**src/rtl/inst_queue.sv**
```systemverilog
// Instruction FIFO between fetch and decode with registered full back-pressure and flush.
// Optional `IQ_BYPASS_EN: an empty queue forwards in_* to out_* combinationally.
module inst_queue #(
  parameter int INST_MEM_WIDTH = 15,
  parameter int DEPTH_LOG2     = 2
) (
  input  logic                      CLK,
  input  logic                      reset,
  input  logic                      in_valid,
  input  logic [31:0]               in_inst,
  input  logic [INST_MEM_WIDTH-1:0] in_pc,
  input  logic [INST_MEM_WIDTH-1:0] in_pc1,
  output logic                      full,
  output logic                      out_valid,
  output logic [31:0]               out_inst,
  output logic [INST_MEM_WIDTH-1:0] out_pc,
  output logic [INST_MEM_WIDTH-1:0] out_pc1,
  input  logic                      out_ready,
  input  logic                      flush,
  output logic [DEPTH_LOG2:0]       count
);

  localparam int DEPTH = 1 << DEPTH_LOG2;
  localparam int CW    = DEPTH_LOG2 + 1;
  localparam logic [CW-1:0]         DEPTH_C = CW'(DEPTH);
  localparam logic [CW-1:0]         CNT_ONE = CW'(1);
  localparam logic [DEPTH_LOG2-1:0] PTR_ONE = DEPTH_LOG2'(1);

  typedef struct packed {
    logic [31:0]               inst;
    logic [INST_MEM_WIDTH-1:0] pc;
    logic [INST_MEM_WIDTH-1:0] pc1;
  } entry_t;

  entry_t                  mem_q [DEPTH];
  entry_t                  head_q, head_d, in_ent;
  logic [DEPTH_LOG2-1:0]   wr_ptr_q, wr_ptr_d, rd_ptr_q, rd_ptr_d;
  logic [CW-1:0]           count_q, count_d;
  logic                    full_q, full_d;
  logic                    out_valid_q, out_valid_d;
  logic                    overflow_q, overflow_d;
  logic                    pop, push_req, push_wr, room, bypass_take;

  always_comb begin
    in_ent   = {in_inst, in_pc, in_pc1};
    pop      = out_valid_q && out_ready && !flush;
    push_req = in_valid && !flush;
`ifdef IQ_BYPASS_EN
    bypass_take = push_req && (count_q == '0) && out_ready;
`else
    bypass_take = 1'b0;
`endif
    // At full, a simultaneous pop frees the slot the new word lands in.
    room       = (count_q != DEPTH_C) || pop;
    push_wr    = push_req && room && !bypass_take;
    overflow_d = overflow_q | (push_req && !room);

    wr_ptr_d = wr_ptr_q;
    rd_ptr_d = rd_ptr_q;
    count_d  = count_q;
    if (flush) begin
      wr_ptr_d = '0;
      rd_ptr_d = '0;
      count_d  = '0;
    end else begin
      if (push_wr) wr_ptr_d = wr_ptr_q + PTR_ONE;
      if (pop)     rd_ptr_d = rd_ptr_q + PTR_ONE;
      case ({push_wr, pop})
        2'b10:   count_d = count_q + CNT_ONE;
        2'b01:   count_d = count_q - CNT_ONE;
        default: count_d = count_q;
      endcase
    end

    full_d      = (count_d >= DEPTH_C - CNT_ONE);
    out_valid_d = (count_d != '0);

    // Next head may be the slot written this very cycle, so forward it from in_*.
    head_d = head_q;
    if (count_d != '0) begin
      if (push_wr && (wr_ptr_q == rd_ptr_d)) head_d = in_ent;
      else                                   head_d = mem_q[rd_ptr_d];
    end
  end

  always_ff @(posedge CLK) begin
    if (reset) begin
      wr_ptr_q    <= '0;
      rd_ptr_q    <= '0;
      count_q     <= '0;
      full_q      <= 1'b0;
      out_valid_q <= 1'b0;
      overflow_q  <= 1'b0;
      head_q      <= '0;
    end else begin
      wr_ptr_q    <= wr_ptr_d;
      rd_ptr_q    <= rd_ptr_d;
      count_q     <= count_d;
      full_q      <= full_d;
      out_valid_q <= out_valid_d;
      overflow_q  <= overflow_d;
      head_q      <= head_d;
    end
  end

  always_ff @(posedge CLK) begin
    if (!reset && push_wr) mem_q[wr_ptr_q] <= in_ent;
  end

  assign full  = full_q;
  assign count = count_q;

`ifdef IQ_BYPASS_EN
  logic bypass;
  assign bypass    = push_req && (count_q == '0);
  assign out_valid = out_valid_q | bypass;
  assign out_inst  = bypass ? in_inst : head_q.inst;
  assign out_pc    = bypass ? in_pc   : head_q.pc;
  assign out_pc1   = bypass ? in_pc1  : head_q.pc1;
`else
  assign out_valid = out_valid_q;
  assign out_inst  = head_q.inst;
  assign out_pc    = head_q.pc;
  assign out_pc1   = head_q.pc1;
`endif

endmodule

```
**config.mk**
```make
export PLATFORM = asap7
export DESIGN_NAME = inst_queue
export DESIGN_NICKNAME = d
export VERILOG_FILES = /design/src/rtl/inst_queue.sv
export SDC_FILE = /design/constraint.sdc
export NUM_CORES = 1
export LEC_CHECK = 0
export BUFFER_PORTS_ARGS = -buffer_cell BUFx2_ASAP7_75t_R
export CAP_MARGIN = 5
export CORE_UTILIZATION = 25
export CORNER = BC
export DETAILED_ROUTE_END_ITERATION = 16
export HOLD_SLACK_MARGIN = 6.0
export SLEW_MARGIN = 20
export SYNTH_ARGS = -nofsm -noshare
export SYNTH_HDL_FRONTEND = slang
export SYNTH_SLANG_ARGS = --single-unit
```
**constraint.sdc**
```tcl
# times in ps, capacitances in fF
create_clock -name CLK -period 713 [get_ports CLK]
set_input_delay 35.65 -clock CLK [delete_from_list [all_inputs] [get_ports CLK]]
set_output_delay 35.65 -clock CLK [all_outputs]
set_load 0.5 [all_outputs]
```
==> results of run 1 <==
-- cell usage in the layout (no fill, tap or decap), drive strengths merged --
cell,count
AND2,5
AND3,4
AND4,127
AND5,1
AO21,4
AO211,1
AO221,3
AO31,1
AO32,62
AOI211,125
AOI22,1
AOI221,2
BUF,300
DFFHQN,319
FA,1
INV,82
NAND2,250
NOR2,5
NOR3,1
OA21,252
OA31,2
OA33,1
OAI21,3
OR2,65
OR3,72
OR4,1
XNOR2,3
-- worst max-delay path: stages --
cell and delay (ps):
BUFx2 12, BUFx2 26, INVx2 82, AND4x1 60
FAx1 33, INVx1 12, AND3x1 23, AO221x1 25
OA21x2 18, AND4x2 92, AO32x1 39
-- where the power goes --
group | internal (W) | switching (W) | leakage [nW]
Sequential | 0.000801 | 0.0000524 | 44.6
Combinational | 0.000178 | 0.000132 | 97.5
Clock | 0.000273 | 0.000249 | 7.24
-- stage by stage --
stage	cell area [um^2]	hold slack [ps]	utilization, %
2_1_floorplan	215	32.1	-
3_3_place_gp	222	43.2	26.0
6_report	241	9.53	28.3
4_1_cts	239	7.00	28.0
5_1_grt	241	6.95	28.3
3_5_place_dp	222	43.3	26.0
-- path summary, 6_finish.rpt --
kind,to,cells past startpoint,slack (ps),from
max reg2reg,out_pc1[5],9,332,out_valid
min,out_pc1[6],4,10,in_pc1[6]
max,out_pc1[5],11,286,flush
min reg2reg,out_pc[0],2,43,out_pc[0]
-- layout make-up --
cell class	instances	area [um^2]
well taps	271	7.90
clock inverters	7	0.758
multi-input cells	992	107
clock buffers	22	6.59
repair buffers	278	22.4
fillers	3593	612
flip-flops and latches	319	93.0
inverters	75	3.37
-- routing by layer --
| metal | track usage, % | up-vias | part of all wire [%] |
|---|---|---|---|
| M6 | 0 | 0 | 0 |
| M7 | 0 | - | 0 |
| M4 | 2.04 | 119 | 9.0 |
| M5 | 1.12 | 2 | 2.5 |
| M3 | 12.9 | 659 | 47 |
| M1 | - | 5744 | - |
| M2 | 14.9 | 8460 | 41 |
-- registers in the layout (all words and copies together), names as in the netlist --
| name | cells |
|---|---|
| out_valid | 1 |
| out_inst | 32 |
| rd_ptr_q | 2 |
| wr_ptr_q | 2 |
| out_pc1 | 15 |
| mem_q | 248 |
| out_pc | 15 |
| full | 1 |
| count | 3 |
-- cell usage after synthesis --
cell      instances
AND2x2            5
AND3x1            4
AND4x1          126
AND4x2            1
AND5x2            1
AO211x2           1
AO21x1            4
AO221x1           3
AO31x2            1
AO32x1           62
AOI211x1        125
AOI221x1          2
AOI22x1           1
BUFx2           136
BUFx3             9
BUFx6f            8
DFFHQNx1        319
FAx1              1
INVx1            72
INVx2             2
INVx4             1
NAND2x1         250
NOR2x1            5
NOR3x1            1
OA21x2          252
OA31x2            2
OA33x2            1
OAI21x1           3
OR2x2            65
OR3x1            72
OR4x1             1
XNOR2x2           3
-- repair_timing --
| item | 4_1_cts | 5_1_grt |
|---|---|---|
| setup buffers | 0 | 0 |
| hold buffers | 129 | 0 |
| resized for setup | 0 | 0 |
| hold endpoints to repair | 317 | 0 |
| endpoints found under the setup margin | 0 | 0 |
-- cells by family (layout without fill, tap and decap cells) --
logic type	count (synthesis)	count (layout)
and+or+nand+nor	531	531
AOI/OAI and AO/OA	457	457
DFF	319	319
buffers and inverters	228	382
xor gates and xnor gates	3	3
adders and majority gates	1	1
==> results.py, run 1 <==
metrics = {
    "critical_path": {
        "crit_arrival_ps": 482,
        "endpoint_kind": "flip-flop",
        "crit_path_start_kind": "primary input",
        "crit_type": "primary input to flip-flop",
        "critPathRequiredTime_ps": 768,
        "worstPathMaxFanout": 67,
    },
    "run_status": {
        "status": "complete, no violations",
    },
    "grt": {
        "grt_pass1_wl_um": 7890,
        "track_usage_pct": 6.36,
        "grt_pass1_vias": 13800,
        "grt_overflow": 0,
        "grt_max_degree": 125,
    },
    "logic_synthesis": {
        "postSynthCellCount": 1539,
        "yosys_warnings": 1,
        "synth_fa_ha_area_share_pct": 0.0949,
        "synth_area_um2": 215,
        "synthSimpleGateAreaFrac_pct": 22.6,
        "ys_seq_elements": 319,
        "synthDistinctLibCells": 32,
        "yosysTopAreaCell": "DFFHQNx1",
        "synth-compound-area-share_pct": 26.8,
        "syn_avg_cell_area_um2": 0.140,
        "syn-num-nets": 1607,
        "synth_area_leaders": "DFFHQNx1 (43%), OA21x2 (12%), AOI211x1 (10%)",
        "synth_comb_area_leader": "compound AO/OA/AOI/OAI gates",
        "synth_xor_xnor_area_share_pct": 0.224,
        "ys_seq_area_share_pct": 43.2,
        "synth_top_area_share_pct": 43.2,
    },
    "cts": {
        "clk_latency_ps": 68,
        "cts.path.max_buffers": 3,
        "htree_levels": 1,
        "root_buffer": "BUFx8",
        "clk_pin_slew_ps": 17,
        "cts_inserted_buffers": 17,
        "numClockSinks": 319,
        "cts_tree": "built",
    },
    "timing": {
        "clock_skew_ps": 5.24,
        "finalSetupTns_ps": 0,
        "setup_violations": 0,
        "layout_setup_ws_ps": 286,
        "hold_violations": 0,
        "worst_slew_pin_slew_ps": 207,
        "maxSlewHeadroom_pct": 35.2,
        "slew_viol_final": 0,
        "clock.fmax_mhz": 2340,
        "rsz0062_at_grt": "no",
        "period_minus_slack_ps": 427,
        "period_share_pct": 59.9,
    },
    "finish": {
        "fin_cells": 1964,
        "drive_above_1_share_pct": 38.5,
        "fin_nets": 1751,
        "syn_to_final_growth_pct": 12.1,
        "n_antenna_cell": 0,
    },
    "detailed_routing": {
        "via_per_inst": 7.63,
        "drc": 0,
        "firstDrtPassIters": 4,
        "routed_wl_um": 5290,
        "wl_m4_um": 474,
        "drt_iter0_drc": 217,
        "wl_m3_um": 2510,
        "vias": 15000,
        "m2Wirelength_um": 2170,
        "ant_nets": 0,
        "avgRoutedWirePerCell_um": 2.69,
    },
    "placed_design": {
        "portBuffers": 133,
        "place.gp.congestion": 0.518,
        "detailedPlace.worstSlack_ps": 238,
        "dp_hpwl_um": 2950,
        "place_inst": 1798,
    },
    "floorplanning": {
        "die_height_um": 31.3,
        "die_area_um2": 982,
        "core-area_um2": 853,
        "die_w_um": 31.3,
        "ios": 134,
        "rows": 108,
        "initial_core_util_pct": 25.2,
    },
    "pwr": {
        "total_power_w": 0.00169,
        "power_density_nw_per_um2": 6990,
        "leakage_nw": 149,
        "ir_drop_uv": 2260,
    },
    "run": {
        "maxCapViolCount": 0,
    },
    "hold_path": {
        "hp-class": "primary input to flip-flop",
    },
}
No activity file was read; power rests on OpenSTA's default activity.
==> run 2: changes to the inputs <==
==> constraint.sdc (replaced) <==
# times in ps, capacitances in fF
create_clock -name CLK -period 366 [get_ports CLK]
set_input_delay 18.3 -clock CLK [delete_from_list [all_inputs] [get_ports CLK]]
set_output_delay 18.3 -clock CLK [all_outputs]
set_load 0.5 [all_outputs]
==> run 2 against run 1 <==
  * Cell count increased by 11%
  * Die area unchanged
  * Count of clock-buffer cells in the layout up 9
  * Largest power group unchanged
  * Total power is 100% higher
  * Non-clock buffer count increased by 210
  * Clock skew increased by 0.28 ps
  * Hold slack got worse by 2.3 ps
  * Combinational power grew 110%
  * Wire length up 1.0%
  * Register-to-register slack lost 310 ps
  * Sequential power up 96%
==> results.py, run 2 (synthesis gave the netlist of run 1 again) <==
metrics = {
    "run_status": {
        "status": "complete, no violations",
    },
    "critical_path": {
        "crit_buf_inv": 3,
        "crit_arrival_ps": 402,
        "rrSetupSlack_ps": 22,
        "critPathMaxStageDelay_ps": 56,
        "crit_type": "flip-flop to flip-flop",
        "crit_family": "simple AND/OR/NAND/NOR gates",
        "crit_chain": "INVx4 > AND4x1 > FAx1 > INVx1 > AND3x1 > AO221x1 > OA21x2 > AND4x2 > BUFx6f > AO32x1",
        "critPathRequiredTime_ps": 423,
        "worstPathMaxFanout": 31,
        "reg2reg_depth": 10,
        "reg2reg_to": "out_inst[23]",
        "crit_path_start_kind": "flip-flop",
        "crit_cells": 10,
        "crit_path_top_delay_cell": "DFFHQNx1",
        "reg2reg_from": "out_valid",
        "endpoint_kind": "flip-flop",
        "cp-endpoint": "out_inst[23]",
        "crit_start": "out_valid",
    },
    "grt": {
        "grt_max_degree": 125,
        "grt_overflow": 0,
        "grt_pass1_wl_um": 8160,
        "grt_pass1_vias": 15200,
        "track_usage_pct": 6.45,
    },
    "cts": {
        "post_cts_resized": 0,
        "cts_tree": "built",
        "numClockSinks": 319,
        "cts_hold_buf": 317,
        "cts_setup_buffers": 0,
        "htree_levels": 1,
        "clk_pin_slew_ps": 14,
        "root_buffer": "BUFx8",
        "cts.path.max_buffers": 3,
        "cts_inserted_buffers": 19,
        "clk_latency_ps": 72,
    },
    "detailed_routing": {
        "firstDrtPassIters": 4,
        "m2Wirelength_um": 2220,
        "routed_wl_um": 5340,
        "avgRoutedWirePerCell_um": 2.45,
        "drt_iter0_drc": 290,
        "wl_m4_um": 434,
        "drc": 0,
        "via_per_inst": 7.34,
        "ant_nets": 0,
        "wl_m3_um": 2560,
        "vias": 16000,
    },
    "hold_path": {
        "hp-class": "primary input to flip-flop",
        "min_path_cells": 5,
    },
    "finish": {
        "drive_above_1_share_pct": 45.4,
        "fin_nets": 1963,
        "largest_reg_flops": 248,
        "final_cell_mix": "BUFx2 (455), DFFHQNx1 (319), OA21x2 (252)",
        "fin_util_pct": 30.1,
        "mostFrequentLayoutCell": "BUFx2",
        "syn_to_final_growth_pct": 19.5,
        "n_antenna_cell": 0,
        "fin_cells": 2179,
        "top_register": "mem_q",
    },
    "floorplanning": {
        "die_height_um": 31.3,
        "die_w_um": 31.3,
        "rows": 108,
        "initial_core_util_pct": 25.2,
        "core-area_um2": 853,
        "die_area_um2": 982,
        "ios": 134,
    },
    "placed_design": {
        "detailedPlace.worstSlack_ps": 23.1,
        "place.gp.congestion": 0.514,
        "dp_hpwl_um": 3170,
        "place_inst": 1828,
        "portBuffers": 133,
    },
    "pwr": {
        "total_power_w": 0.00339,
        "ir_drop_uv": 3720,
        "power_density_nw_per_um2": 13200,
        "leakage_nw": 161,
    },
    "timing": {
        "period_minus_slack_ps": 344,
        "worst_slew_pin_slew_ps": 184,
        "finalSetupTns_ps": 0,
        "rsz0062_at_grt": "no",
        "slew_viol_final": 0,
        "setup_violations": 0,
        "hold_violations": 0,
        "maxSlewHeadroom_pct": 42.4,
        "layout_setup_ws_ps": 21.6,
        "clock_skew_ps": 5.52,
        "clock.fmax_mhz": 2900,
        "period_share_pct": 94.1,
    },
    "run": {
        "maxCapViolCount": 0,
    },
}
run 2: cell count changes in the layout (fill, tap and decap cells not counted), moves of 2 or more:
cell | previous run | this run
BUFx16f | 22 | 16
BUFx2 | 262 | 455
BUFx3 | 8 | 12
BUFx4f | 0 | 4
BUFx6f | 0 | 26
INVx3 | 3 | 1
INVx5 | 2 | 0
run 2: cell type report:
cell class,count,area (um^2)
clock inverter,3,0.627
sequential,319,93.0
clock buffer,31,7.39
multi-input combinational,992,107
fill,3786,596
inverter,75,3.37
tap,271,7.90
timing repair buffer,488,37.6
run 2: how the worst min path moves through the flow:
stage               startpoint     endpoint  slack [ps]
floorplan                reset  rd_ptr_q[0]          15
global placement         reset  rd_ptr_q[0]          35
detailed placement       reset  rd_ptr_q[0]          35
CTS                  in_pc1[2]  mem_q[0][2]           6
global route         in_pc1[2]  mem_q[2][2]           7
finish               in_pc1[2]  mem_q[0][2]           7
run 2: worst min-delay path, delay by kind of cell:
family                 cells  cell delay (ps)
AO/OA/AOI/OAI              1               17
buffers and inverters      4               52
run 2: report_power, final:
group	switching (W)	total [W]	internal (W)
Clock	0.000492	0.00106	0.000565
Sequential	0.000103	0.00167	0.00156
Combinational	0.000274	0.000666	0.000391
run 2: metal layers:
metal	vias up	share of wire, %	global-route usage (%)
M1	6170	-	-
M2	8922	41	16.0
M3	791	48	13.1
M4	121	8.1	1.13
M5	0	2.5	1.11
M6	0	0	0
M7	-	0	0
run 2: through the flow:
stage	area (um^2)	hold slack, ps
final	257	7.23
after global routing	257	6.69
after CTS	257	6.30
after detailed placement	226	35.0
after global placement	226	34.6
after floorplan	215	14.7
